### config.mk
export PLATFORM = ihp-sg13g2
export DESIGN_NAME = fetch_prefetch
export DESIGN_NICKNAME = d
export VERILOG_FILES = /design/src/rtl/fetch_pkg.sv /design/src/rtl/fetch_fifo.sv /design/src/rtl/fetch_prefetch.sv
export SDC_FILE = /design/constraint.sdc
export NUM_CORES = 1
export LEC_CHECK = 0
export BUFFER_PORTS_ARGS = -buffer_cell sg13g2_buf_2
export CORE_ASPECT_RATIO = 0.6
export CORE_MARGIN = 20
export CORE_UTILIZATION = 50
export DETAILED_ROUTE_END_ITERATION = 12
export GPL_TIMING_DRIVEN = 0
export PLACE_DENSITY = 0.77
export REMOVE_ABC_BUFFERS = 1
export SLEW_MARGIN = 20
export SYNTH_ARGS = -nofsm -noshare
export SYNTH_HDL_FRONTEND = slang
export SYNTH_SLANG_ARGS = --single-unit
### constraint.sdc
create_clock -name clk -period 1.7 [get_ports clk]
set_input_delay 0.34 -clock clk [delete_from_list [all_inputs] [get_ports clk]]
set_output_delay 0.34 -clock clk [all_outputs]
set_load 0.05 [all_outputs]
### src/rtl/fetch_pkg.sv
// Shared types and constants for the instruction fetch stage.
package fetch_pkg;

    localparam int unsigned FETCH_XLEN = 16;
    localparam int unsigned FETCH_ILEN = 16;

    // Bubble instruction placed in IF/ID (16-bit c.nop encoding).
    localparam logic [15:0] NOP_INSTR = 16'h0001;

    typedef struct packed {
        logic [FETCH_ILEN-1:0] instr;
        logic [FETCH_XLEN-1:0] pc;
    } fetch_entry_t;

endpackage

### src/rtl/fetch_fifo.sv
// Synchronous FIFO with clear; clear wins over push and pop in the same cycle.
module fetch_fifo
    import fetch_pkg::*;
#(
    parameter int unsigned DEPTH = 4,
    parameter type         T     = fetch_entry_t
) (
    input  logic                     clk,
    input  logic                     rst,
    input  logic                     i_push,
    input  T                         i_push_data,
    input  logic                     i_pop,
    input  logic                     i_clear,
    output T                         o_pop_data,
    output logic [$clog2(DEPTH):0]   o_count,
    output logic                     o_empty,
    output logic                     o_full
);

    localparam int unsigned AW = $clog2(DEPTH);
    localparam int unsigned CW = AW + 1;

    T               r_mem [DEPTH];
    logic [AW-1:0]  r_wr_ptr;
    logic [AW-1:0]  r_rd_ptr;
    logic [CW-1:0]  r_count;
    logic           w_do_push;
    logic           w_do_pop;

    assign o_empty    = (r_count == '0);
    assign o_full     = (r_count == CW'(DEPTH));
    assign o_count    = r_count;
    assign o_pop_data = r_mem[r_rd_ptr];

    assign w_do_push = i_push && !i_clear;
    assign w_do_pop  = i_pop && !i_clear && !o_empty;

    // Storage carries no reset; only the pointers define what is valid.
    always_ff @(posedge clk) begin
        if (w_do_push) begin
            r_mem[r_wr_ptr] <= i_push_data;
        end
    end

    always_ff @(posedge clk or negedge rst) begin
        if (!rst) begin
            r_wr_ptr <= '0;
            r_rd_ptr <= '0;
            r_count  <= '0;
        end else if (i_clear) begin
            r_wr_ptr <= '0;
            r_rd_ptr <= '0;
            r_count  <= '0;
        end else begin
            r_wr_ptr <= r_wr_ptr + AW'(w_do_push);
            r_rd_ptr <= r_rd_ptr + AW'(w_do_pop);
            r_count  <= r_count + CW'(w_do_push) - CW'(w_do_pop);
        end
    end

    always_ff @(posedge clk) begin
        if (rst) begin
            assert (!(w_do_push && o_full && !w_do_pop));
        end
    end

endmodule

### src/rtl/fetch_prefetch.sv
// Instruction fetch stage: credit-limited in-order requests to instruction memory,
// a prefetch FIFO of returned instructions, and the IF/ID pipeline register.
module fetch_prefetch
    import fetch_pkg::*;
#(
    parameter int unsigned     XLEN     = 16,
    parameter int unsigned     ILEN     = 16,
    parameter int unsigned     DEPTH    = 4,
    parameter int unsigned     PC_STEP  = 2,
    parameter logic [XLEN-1:0] RESET_PC = '0
) (
    input  logic            clk,
    input  logic            rst,
    input  logic            PCSrcE,
    input  logic [XLEN-1:0] PCTargetE,
    input  logic            StallD,
    input  logic            FlushD,
    output logic            imem_req_valid,
    input  logic            imem_req_ready,
    output logic [XLEN-1:0] imem_req_addr,
    input  logic            imem_rsp_valid,
    input  logic [ILEN-1:0] imem_rsp_data,
    output logic [XLEN-1:0] PCF,
    output logic [ILEN-1:0] InstrD,
    output logic [XLEN-1:0] PCD,
    output logic [XLEN-1:0] PCPlus2D,
    output logic            ValidD
);

    localparam int unsigned     CW     = $clog2(DEPTH) + 1;
    localparam logic [XLEN-1:0] L_STEP = XLEN'(PC_STEP);
    localparam logic [ILEN-1:0] L_NOP  = ILEN'(NOP_INSTR);

    typedef struct packed {
        logic [ILEN-1:0] instr;
        logic [XLEN-1:0] pc;
    } entry_t;

    logic [XLEN-1:0] r_pcf;
    logic [XLEN-1:0] r_rsp_pc;
    logic [CW-1:0]   r_outstanding;
    logic [CW-1:0]   r_drop;

    logic [ILEN-1:0] r_instr_d;
    logic [XLEN-1:0] r_pc_d;
    logic [XLEN-1:0] r_pc_plus_d;
    logic            r_valid_d;

    logic [CW-1:0]   w_fifo_count;
    logic [CW:0]     w_occupancy;
    logic            w_fifo_empty;
    logic            w_fifo_full;
    logic            w_credit;
    logic            w_fire;
    logic            w_push;
    logic            w_pop;
    entry_t          w_push_entry;
    entry_t          w_pop_entry;

    // Requests in flight plus buffered entries never exceed DEPTH, so the FIFO cannot overflow.
    assign w_occupancy    = {1'b0, r_outstanding} + {1'b0, w_fifo_count};
    assign w_credit       = (w_occupancy < (CW+1)'(DEPTH));
    assign imem_req_valid = rst && !PCSrcE && w_credit;
    assign imem_req_addr  = r_pcf;
    assign w_fire         = imem_req_valid && imem_req_ready;

    assign w_push       = !PCSrcE && imem_rsp_valid && (r_drop == '0);
    assign w_pop        = !PCSrcE && !FlushD && !StallD && !w_fifo_empty;
    assign w_push_entry = '{instr: imem_rsp_data, pc: r_rsp_pc};

    fetch_fifo #(
        .DEPTH (DEPTH),
        .T     (entry_t)
    ) u_fifo (
        .clk         (clk),
        .rst         (rst),
        .i_push      (w_push),
        .i_push_data (w_push_entry),
        .i_pop       (w_pop),
        .i_clear     (PCSrcE),
        .o_pop_data  (w_pop_entry),
        .o_count     (w_fifo_count),
        .o_empty     (w_fifo_empty),
        .o_full      (w_fifo_full)
    );

    always_ff @(posedge clk or negedge rst) begin
        if (!rst) begin
            r_pcf    <= RESET_PC;
            r_rsp_pc <= RESET_PC;
        end else if (PCSrcE) begin
            r_pcf    <= PCTargetE;
            r_rsp_pc <= PCTargetE;
        end else begin
            if (w_fire) begin
                r_pcf <= r_pcf + L_STEP;
            end
            if (w_push) begin
                r_rsp_pc <= r_rsp_pc + L_STEP;
            end
        end
    end

    // On redirect every response still owed (minus one landing this cycle) is stale.
    always_ff @(posedge clk or negedge rst) begin
        if (!rst) begin
            r_outstanding <= '0;
            r_drop        <= '0;
        end else if (PCSrcE) begin
            r_outstanding <= r_outstanding - CW'(imem_rsp_valid);
            r_drop        <= r_outstanding - CW'(imem_rsp_valid);
        end else begin
            r_outstanding <= r_outstanding + CW'(w_fire) - CW'(imem_rsp_valid);
            if (imem_rsp_valid && (r_drop != '0)) begin
                r_drop <= r_drop - CW'(1);
            end
        end
    end

    always_ff @(posedge clk or negedge rst) begin
        if (!rst) begin
            r_instr_d   <= L_NOP;
            r_pc_d      <= '0;
            r_pc_plus_d <= '0;
            r_valid_d   <= 1'b0;
        end else if (FlushD || PCSrcE) begin
            r_instr_d <= L_NOP;
            r_valid_d <= 1'b0;
        end else if (StallD) begin
            r_instr_d   <= r_instr_d;
            r_pc_d      <= r_pc_d;
            r_pc_plus_d <= r_pc_plus_d;
            r_valid_d   <= r_valid_d;
        end else if (!w_fifo_empty) begin
            r_instr_d   <= w_pop_entry.instr;
            r_pc_d      <= w_pop_entry.pc;
            r_pc_plus_d <= w_pop_entry.pc + L_STEP;
            r_valid_d   <= 1'b1;
        end else begin
            r_instr_d <= L_NOP;
            r_valid_d <= 1'b0;
        end
    end

    assign PCF      = r_pcf;
    assign InstrD   = r_instr_d;
    assign PCD      = r_pc_d;
    assign PCPlus2D = r_pc_plus_d;
    assign ValidD   = r_valid_d;

    always_ff @(posedge clk) begin
        if (rst) begin
            assert (!(imem_rsp_valid && (r_outstanding == '0)));
            assert (!(w_push && w_fifo_full && !w_pop));
        end
    end

endmodule

==> flow_metrics.tcl, run 1 <==
set metrics [dict create \
    crit_type "input port to output port" \
    start_kind "input port" \
    min_period_ns 1.61 \
    cts_made_buffers 33 \
    grt_pass1_wl_um 51300 \
    syn2layout_area_growth_pct 19.1 \
    drtIter0Drc 175 \
    die_h_um 189 \
    arrival_ns 1.27 \
    instances_no_fill 1081 \
    p_total_mw 16.6 \
    layout_commonest_cell "dfrbpq_1" \
    rsz0062_at_grt "false" \
    worstReg2RegStart "r_drop[1]$_DFFE_PN0P_" \
    die_w_um 288 \
    wl_metal2_um 16300 \
    dp_hpwl_um 25900 \
    layout_common_cells "220 x dfrbpq_1, 151 x mux2_1, 144 x buf_2, 128 x tiehi, 55 x buf_1" \
    num_vias 6371 \
    cts_tree "done" \
    cp-startpoint "rst" \
    synth_seq_cells 220 \
    wl_um 33900 \
    grt_max_degree 9 \
    portBuffers 120 \
    peakVddDrop_uv 8720 \
    coreArea_mm2 0.0355 \
    min_period_over_period_pct 94.5 \
    wl_metal4_um 367 \
    io_pins 121 \
    gp_congestion 0.562 \
    detail-route-antenna-nets 0 \
    p_leak_nw 1000 \
    ys_seq_area_share_pct 58.5 \
    grt-ovfl-total 0 \
    cts_htree_levels 2 \
    drv_slew 0 \
    fin_ws_ns 0.0928 \
    finalCoreUtilization_pct 61.8 \
    cp-end-kind "output port" \
    drive_gt1_share_pct 18.6 \
    viasPerCell 5.89 \
    drc 0 \
    avgSynthCellArea_um2 23.4 \
    routedWlPerCell_um 31.3 \
    clk_latency_ns 0.30 \
    cp_slowest_cell "nor4_2" \
    cap_violations 0 \
    path_cells "buf_2 > buf_2 > buf_4 > inv_1 > nor4_2 > and2_1 > buf_2" \
    setup_viol 0 \
    fanout_violations 0 \
    hp-start "PCTargetE[1]" \
    rows 38 \
    n_fill_cell 1674 \
    fin_tns_setup_ns 0 \
    required_ns 1.36 \
    grt_usage_pct 8.12 \
    first_pass_iters 4 \
    clkTransAtPathRegs_ns 0.03 \
    synthesis.instances 788 \
    outcome "finished, final reports clean" \
    antenna_found_initial 0 \
    worst_path_most_repeated_cell "buf_2" \
    powerDensity_mw_per_mm2 757 \
    syn_area_mm2 0.0184 \
    die_area_mm2 0.0543 \
    max_stage_delay_ns 0.17 \
    topRoutingLayerUsed "Metal4" \
    routed-wl-metal3_um 17200 \
    clock-sinks 220 \
    taps 0 \
    yosys_warnings 1 \
    path_max_fanout 8 \
    tightest_slew_ns 0.367 \
    max-clock-path-buffers 3 \
    final_nets 1121 \
    hold_viol_final 0 \
    placed_cells_incl_taps 1034 \
    min_path_type "input port to flip-flop" \
    slew_headroom_pct 85.4 \
    clock_skew_ns 0.00884 \
    max_freq_ghz 0.622 \
    ys.flop_type "dfrbpq_1" \
    start_util_pct 51.9 \
    clockRootBuffer "buf_8" \
    ys_types 33 \
    post-place-ws_ns -0.624 \
    first_global_vias 6923 \
    antenna_cells 0 \
]
==> registers in the layout, indices dropped and copies added, names as in the netlist <==
name	flops
InstrD	16
PCD	16
PCF	16
PCPlus2D	15
ValidD	1
r_drop	3
r_outstanding	3
r_rsp_pc	15
u_fifo.o_count	3
u_fifo.r_mem	128
u_fifo.r_rd_ptr	2
u_fifo.r_wr_ptr	2
==> layer usage <==
layer   up-vias  GRT usage, %
Metal3       60          15.2
Metal1     3398             -
Metal4        0        0.0314
Metal2     2913          17.4
Metal5        -             0
==> critical path: cells and delay by family <==
kind                   cells  cell delay (ns)
buffers and inverters      5             0.62
AND/OR/NAND/NOR            2             0.30
==> cell families after synthesis <==
group / synth area share, %
DFF: 58.5
xor gates and xnor gates: 3.86
and+or+nand+nor: 6.74
muxes: 21.5
other: 0.0394
buffers and inverters: 4.96
AOI/OAI and AO/OA: 4.37
==> final cells by class <==
cell class / instances / area (um^2) / share of cell area, %
Multi-Input combinational cell: 453 / 6750 / 30.8
Sequential cell: 220 / 10800 / 49.1
Clock inverter: 1 / 10.9 / 0.0496
Clock buffer: 33 / 1390 / 6.33
Inverter: 36 / 196 / 0.893
Tie cell: 128 / 929 / 4.24
Timing Repair Buffer: 210 / 1880 / 8.59
==> power breakdown <==
group	switching (mW)	internal, mW	total (mW)
clock	1.46	2.60	4.06
combinational	1.70	1.44	3.13
sequential	0.551	8.86	9.41
total	3.71	12.9	16.6
==> cell usage after synthesis (6+ instances only) <==
cell type,count,share of area [%]
nor3_1,9,0.44
dfrbpq_1,220,59
nand3_1,7,0.34
buf_2,28,1.4
a21o_1,9,0.62
mux2_1,151,15
xor2_1,11,0.87
and2_1,6,0.30
nor2_1,39,1.5
o21ai_1,30,1.5
inv_1,36,1.1
xnor2_1,38,3.0
nand2_1,36,1.4
nand2b_1,7,0.34
a21oi_1,27,1.3
mux4_1,32,6.6
a22oi_1,16,0.94
buf_1,43,1.7
nand4_1,10,0.59
==> worst paths after layout <==
path,end,slack [ns],cells after the start
worst max-delay path,imem_req_valid,0.09,7
worst min-delay path,r_rsp_pc[1]$_DFFE_PN0P_,0.23,3
worst max register to register,u_fifo.r_mem[1][19]$_DFFE_PP_,0.11,8
worst min register to register,u_fifo.r_mem[3][4]$_DFFE_PP_,0.29,2
max in group asynchronous,PCF[10]$_DFFE_PN0P_,0.31,5
min in group asynchronous,PCD[3]$_DFFE_PN0P_,0.31,1
==> through the flow <==
step	hold WS, ns	cell area, um^2
floorplan	0.262	18600
global placement	0.273	19700
detailed placement	0.279	20300
CTS	0.213	21800
global route	0.217	21900
finish	0.234	21900
==> what timing repair did <==
action,4_1_cts,5_1_grt
gates resized for setup,30,16
endpoints found under the setup margin,123,71
setup buffers,6,8
pin swaps,3,3
hold buffers,0,0
cloned,0,0
hold endpoints to repair,0,0
(Power assumes the default switching activity.)
==> run 2, diff against run 1 <==
--- a/config.mk
+++ b/config.mk
@@ -6,12 +6,13 @@
 export NUM_CORES = 1
 export LEC_CHECK = 0
 export BUFFER_PORTS_ARGS = -buffer_cell sg13g2_buf_2
-export CORE_ASPECT_RATIO = 0.6
+export CORE_ASPECT_RATIO = 1.2
 export CORE_MARGIN = 20
 export CORE_UTILIZATION = 50
+export CTS_CLUSTER_DIAMETER = 30
 export DETAILED_ROUTE_END_ITERATION = 12
 export GPL_TIMING_DRIVEN = 0
-export PLACE_DENSITY = 0.77
+export PLACE_DENSITY_LB_ADDON = 0.25
 export REMOVE_ABC_BUFFERS = 1
 export SLEW_MARGIN = 20
 export SYNTH_ARGS = -nofsm -noshare
==> flow_metrics.tcl, run 2 (synthesis gave the netlist of run 1 again) <==
set metrics [dict create \
    cts_tree "done" \
    slew_headroom_pct 86.8 \
    coreArea_mm2 0.0357 \
    finalCoreUtilization_pct 66.9 \
    die_area_mm2 0.0538 \
    p_leak_nw 940 \
    tightest_slew_ns 0.331 \
    n_fill_cell 1575 \
    start_kind "input port" \
    layout_common_cells "218 x dfrbpq_1, 151 x mux2_1, 135 x buf_2, 128 x tiehi, 61 x buf_1" \
    routedWlPerCell_um 29.3 \
    largest_reg_flops 128 \
    setup_viol 0 \
    min_path_type "input port to flip-flop" \
    worstReg2RegStart "r_drop[1]$_DFFE_PN0P_" \
    cp-end-kind "flip-flop" \
    grt_pass1_wl_um 50800 \
    cp-startpoint "PCSrcE" \
    dp_hpwl_um 24400 \
    cts_made_buffers 59 \
    drc 0 \
    rows 54 \
    hold_viol_final 0 \
    io_pins 121 \
    start_util_pct 51.6 \
    layout_commonest_cell "dfrbpq_1" \
    wl_metal2_um 17600 \
    clock_skew_ns 0.0106 \
    viasPerCell 5.76 \
    grt_max_degree 9 \
    hp-start "PCTargetE[6]" \
    clkTransAtPathRegs_ns 0.02 \
    min_period_over_period_pct 94.8 \
    crit_type "input port to flip-flop" \
    wl_metal4_um 404 \
    rsz0062_at_grt "false" \
    antenna_found_initial 0 \
    powerDensity_mw_per_mm2 865 \
    drtIter0Drc 366 \
    clock-sinks 220 \
    final_nets 1147 \
    path_max_fanout 8 \
    clockRootBuffer "buf_8" \
    fanout_violations 0 \
    detail-route-antenna-nets 0 \
    max-clock-path-buffers 3 \
    die_h_um 250 \
    taps 0 \
    max_freq_ghz 0.621 \
    drive_gt1_share_pct 22.0 \
    dpl_cell_area_mm2 0.0203 \
    arrival_ns 1.82 \
    peakVddDrop_uv 8810 \
    die_w_um 215 \
    gp_congestion 0.531 \
    grt_usage_pct 8.27 \
    required_ns 1.91 \
    clk_latency_ns 0.33 \
    cap_violations 0 \
    drv_slew 0 \
    regMostFlops "u_fifo.r_mem" \
    min_period_ns 1.61 \
    antenna_cells 0 \
    fin_hold_ws_ns 0.200 \
    first_global_vias 7076 \
    cts_hold_buf 0 \
    fin_area_mm2 0.0238 \
    routed-wl-metal3_um 15600 \
    cts_htree_levels 3 \
    num_vias 6607 \
    grt-ovfl-total 0 \
    portBuffers 120 \
    first_pass_iters 4 \
    topRoutingLayerUsed "Metal4" \
    wl_um 33600 \
    p_total_mw 20.6 \
    syn2layout_area_growth_pct 29.5 \
    outcome "finished, final reports clean" \
]
==> run 2: changes by cell type in the layout (fill, tap and decap cells not counted), moves of 2 or more <==
cell      change
buf_16       +31
buf_8        +16
buf_2         -9
inv_1         +8
inv_4         +7
buf_1         +6
inv_2         +5
buf_4         +2
dfrbpq_1      -2
dfrbpq_2      +2
==> run 2: layout make-up <==
class | count | area [um^2] | share of cell area, %
multi-input combinational | 453 | 6730 | 28.2
inverter | 36 | 196 | 0.822
timing repair buffer | 210 | 1900 | 7.96
tie | 128 | 929 | 3.90
clock buffer | 79 | 3150 | 13.2
sequential | 220 | 10800 | 45.2
clock inverter | 21 | 167 | 0.700
==> run 2: repair_timing <==
| action | in CTS | in global routing |
|---|---|---|
| endpoints found under the setup margin | 118 | 38 |
| gates cloned | 0 | 0 |
| setup buffers | 14 | 4 |
| pin swaps | 5 | 0 |
| gates resized for setup | 33 | 8 |
==> run 2: critical path, stage by stage <==
cell	delay, ns
buf_2	0.07
buf_1	0.15
buf_1	0.20
nor3_1	0.14
buf_2	0.17
buf_2	0.17
buf_1	0.19
buf_1	0.21
mux2_1	0.19
==> run 2: per-stage QoR <==
stage / setup TNS, ns / cells / setup slack, ns
final: 0 / 1147 / 0.0890
after global routing: 0 / 1147 / 0.00281
after CTS: 0 / 1143 / 0.0116
after detailed placement: -70.73 / 1034 / -0.973
after global placement: -461.04 / 957 / -3.23
after floorplan: -156.74 / 837 / -1.62
==> run 2: report_power, final <==
group | total (mW) | switching, mW | internal (mW)
clock | 8.11 | 2.19 | 5.92
combinational | 3.12 | 1.69 | 1.43
sequential | 9.40 | 0.536 | 8.87
total | 20.6 | 4.41 | 16.2
==> run 2: layer usage <==
layer / up-vias / global-route usage (%)
Metal3: 68 / 13.7
Metal5: - / 0
Metal1: 3506 / -
Metal4: 0 / 0
Metal2: 3033 / 20.0
==> run 2: worst paths after layout <==
check                      slack (ns)                           end  cells past startpoint
max in group asynchronous        0.69            PCF[6]$_DFFE_PN0P_                      4
min in group asynchronous        0.42  u_fifo.r_wr_ptr[0]$_DFF_PN0_                      2
min reg2reg                      0.28  u_fifo.r_mem[3][5]$_DFFE_PP_                      2
min                              0.20       r_rsp_pc[6]$_DFFE_PN0P_                      3
max reg2reg                      0.10  u_fifo.r_mem[3][2]$_DFFE_PP_                      8
max                              0.09            PCD[3]$_DFFE_PN0P_                      9
==> run 3, diff against run 2 <==
==> constraint.sdc (replaced) <==
create_clock -name clk -period 1.4 [get_ports clk]
set_input_delay 0.28 -clock clk [delete_from_list [all_inputs] [get_ports clk]]
set_output_delay 0.28 -clock clk [all_outputs]
set_load 0.05 [all_outputs]
==> flow_metrics.tcl, run 3 (synthesis gave the netlist of run 1 again) <==
set metrics [dict create \
    critPathBufInv 3 \
    rows 54 \
    path_max_fanout 8 \
    fanout_violations 0 \
    switching_share_pct 21.6 \
    powerDensity_mw_per_mm2 1030 \
    setup_viol 8 \
    cp-end-kind "flip-flop" \
    slew_headroom_pct 82.7 \
    rsz0062_at_grt "true" \
    die_area_mm2 0.0538 \
    gp_congestion 0.531 \
    combPwrFrac_pct 15.9 \
    fin_hold_ws_ns 0.143 \
    max_stage_delay_ns 0.25 \
    final_nets 1181 \
    first_global_vias 7153 \
    largest_reg_flops 128 \
    grt-ovfl-total 0 \
    grt_usage_pct 8.38 \
    grt_max_degree 9 \
    tightest_slew_ns 0.434 \
    clockRootBuffer "buf_8" \
    cts_hold_buf 0 \
    die_h_um 250 \
    io_pins 121 \
    layout_commonest_cell "dfrbpq_1" \
    required_ns 1.59 \
    cts_made_buffers 59 \
    detail-route-antenna-nets 0 \
    arrival_ns 1.66 \
    antenna_found_initial 0 \
    n_fill_cell 1517 \
    clockPowerShare_pct 39.0 \
    antenna_cells 0 \
    drv_slew 0 \
    first_pass_iters 4 \
    min_path_type "input port to flip-flop" \
    max-clock-path-buffers 3 \
    worst_path_most_repeated_cell "buf_16" \
    p_leak_nw 917 \
    dp_hpwl_um 24400 \
    outcome "complete, but fails checks" \
    grt_pass1_wl_um 51500 \
    cts_tree "done" \
    routedWlPerCell_um 29.5 \
    syn2layout_area_growth_pct 33.2 \
    violations "negative setup slack" \
    clkTransAtPathRegs_ns 0.03 \
    path_cells "buf_16 > buf_16 > buf_2 > mux4_1 > nand4_1 > or2_2 > nor3_2 > xnor2_1 > a21oi_1" \
    fin_ws_ns -0.0669 \
    regMostFlops "u_fifo.r_mem" \
    viasPerCell 5.72 \
    clock_skew_ns 0.0112 \
    max_freq_ghz 0.682 \
    drc 0 \
    start_util_pct 51.6 \
    portBuffers 120 \
    drtIter0Drc 324 \
    min_period_ns 1.47 \
    wl_um 34800 \
    hold_viol_final 0 \
    p_total_mw 25.3 \
    taps 0 \
    drive_gt1_share_pct 24.8 \
    clk_latency_ns 0.33 \
    num_vias 6750 \
    layout_common_cells "209 x dfrbpq_1, 151 x mux2_1, 132 x buf_2, 128 x tiehi, 76 x buf_1" \
    peakVddDrop_uv 10500 \
    start_kind "flip-flop" \
    clock-sinks 220 \
    cp_top_family "simple AND/OR/NAND/NOR gates" \
    crit_type "flip-flop to flip-flop" \
    pwr-share-seq_pct 45.1 \
    cap_violations 0 \
    coreArea_mm2 0.0357 \
    intPower_mw 19.8 \
    power.switching_mw 5.45 \
    die_w_um 215 \
    cts_htree_levels 3 \
    cp_slowest_cell "mux4_1" \
    min_period_over_period_pct 105 \
]
[run 3: cell count changes in the layout (fill, tap and decap cells not counted), sizes merged]
cell  change
buf      +34
[run 3: path summary, 6_finish.rpt]
path                                               from                           end  slack [ns]  cells after the start
max                        u_fifo.r_rd_ptr[0]$_DFF_PN0_      PCPlus2D[15]$_DFFE_PN0P_       -0.07                      9
max reg2reg                u_fifo.r_rd_ptr[0]$_DFF_PN0_      PCPlus2D[15]$_DFFE_PN0P_       -0.07                      9
max in group asynchronous                           rst            PCF[6]$_DFFE_PN0P_        0.60                      4
min reg2reg                       InstrD[0]$_DFFE_PN1P_         InstrD[0]$_DFFE_PN1P_        0.29                      2
min                                        PCTargetE[6]       r_rsp_pc[6]$_DFFE_PN0P_        0.14                      3
min in group asynchronous                           rst  u_fifo.r_wr_ptr[0]$_DFF_PN0_        0.21                      2
[run 3: cell type report]
cell class | instances | area, um^2 | area share, %
flip-flops and latches | 220 | 10800 | 44.0
tie cells | 128 | 929 | 3.79
repair buffers | 244 | 2490 | 10.2
clock buffers | 79 | 3150 | 12.8
clock inverters | 21 | 167 | 0.681
multi-input cells | 453 | 6800 | 27.7
inverters | 36 | 196 | 0.799
[run 3: timing repair]
item                       in CTS  in global routing
gates cloned                    0                  0
pin swaps                      12                 19
gates resized for setup        80                 38
setup buffers                  23                 29
setup endpoints to repair     199                120
[run 3: layer usage]
metal   part of all wire (%)  GRT usage [%]  up-vias  wire length [um]
Metal1                     -              -     3585                 -
Metal2                    53           20.3     3078             18500
Metal3                    45           13.9       87             15800
Metal4                   1.4              0        0               474
Metal5                     0              0        -                 0
[run 3: power groups by stage]
| stage | Sequential [mW] | Clock (mW) | Combinational, mW |
|---|---|---|---|
| 3_3_place_gp | 11.5 | 0 | 3.74 |
| 3_5_place_dp | 11.5 | 0 | 3.76 |
| 6_report | 11.4 | 9.85 | 4.03 |
| 5_1_grt | 11.6 | 10.2 | 4.31 |
| 2_1_floorplan | 12.2 | 0 | 1.97 |
| 4_1_cts | 11.4 | 9.90 | 3.90 |
[run 3: metrics by stage]
step | cell area (um^2) | setup TNS, ns | cells | setup slack [ns] | util, %
6_report | 24500 | -0.325 | 1181 | -0.0669 | 68.8
5_1_grt | 24500 | -1.26 | 1181 | -0.146 | 68.8
4_1_cts | 24100 | -0.276 | 1153 | -0.0675 | 67.7
3_5_place_dp | 20300 | -122.70 | 1034 | -1.27 | 56.8
3_3_place_gp | 19700 | -533.35 | 957 | -3.47 | 55.3
2_1_floorplan | 18600 | -203.08 | 837 | -1.86 | -
[run 3: tightest hold or removal path, stage by stage]
cell	delay [ns]
buf_2	0.06
nand2_1	0.05
o21ai_1	0.04
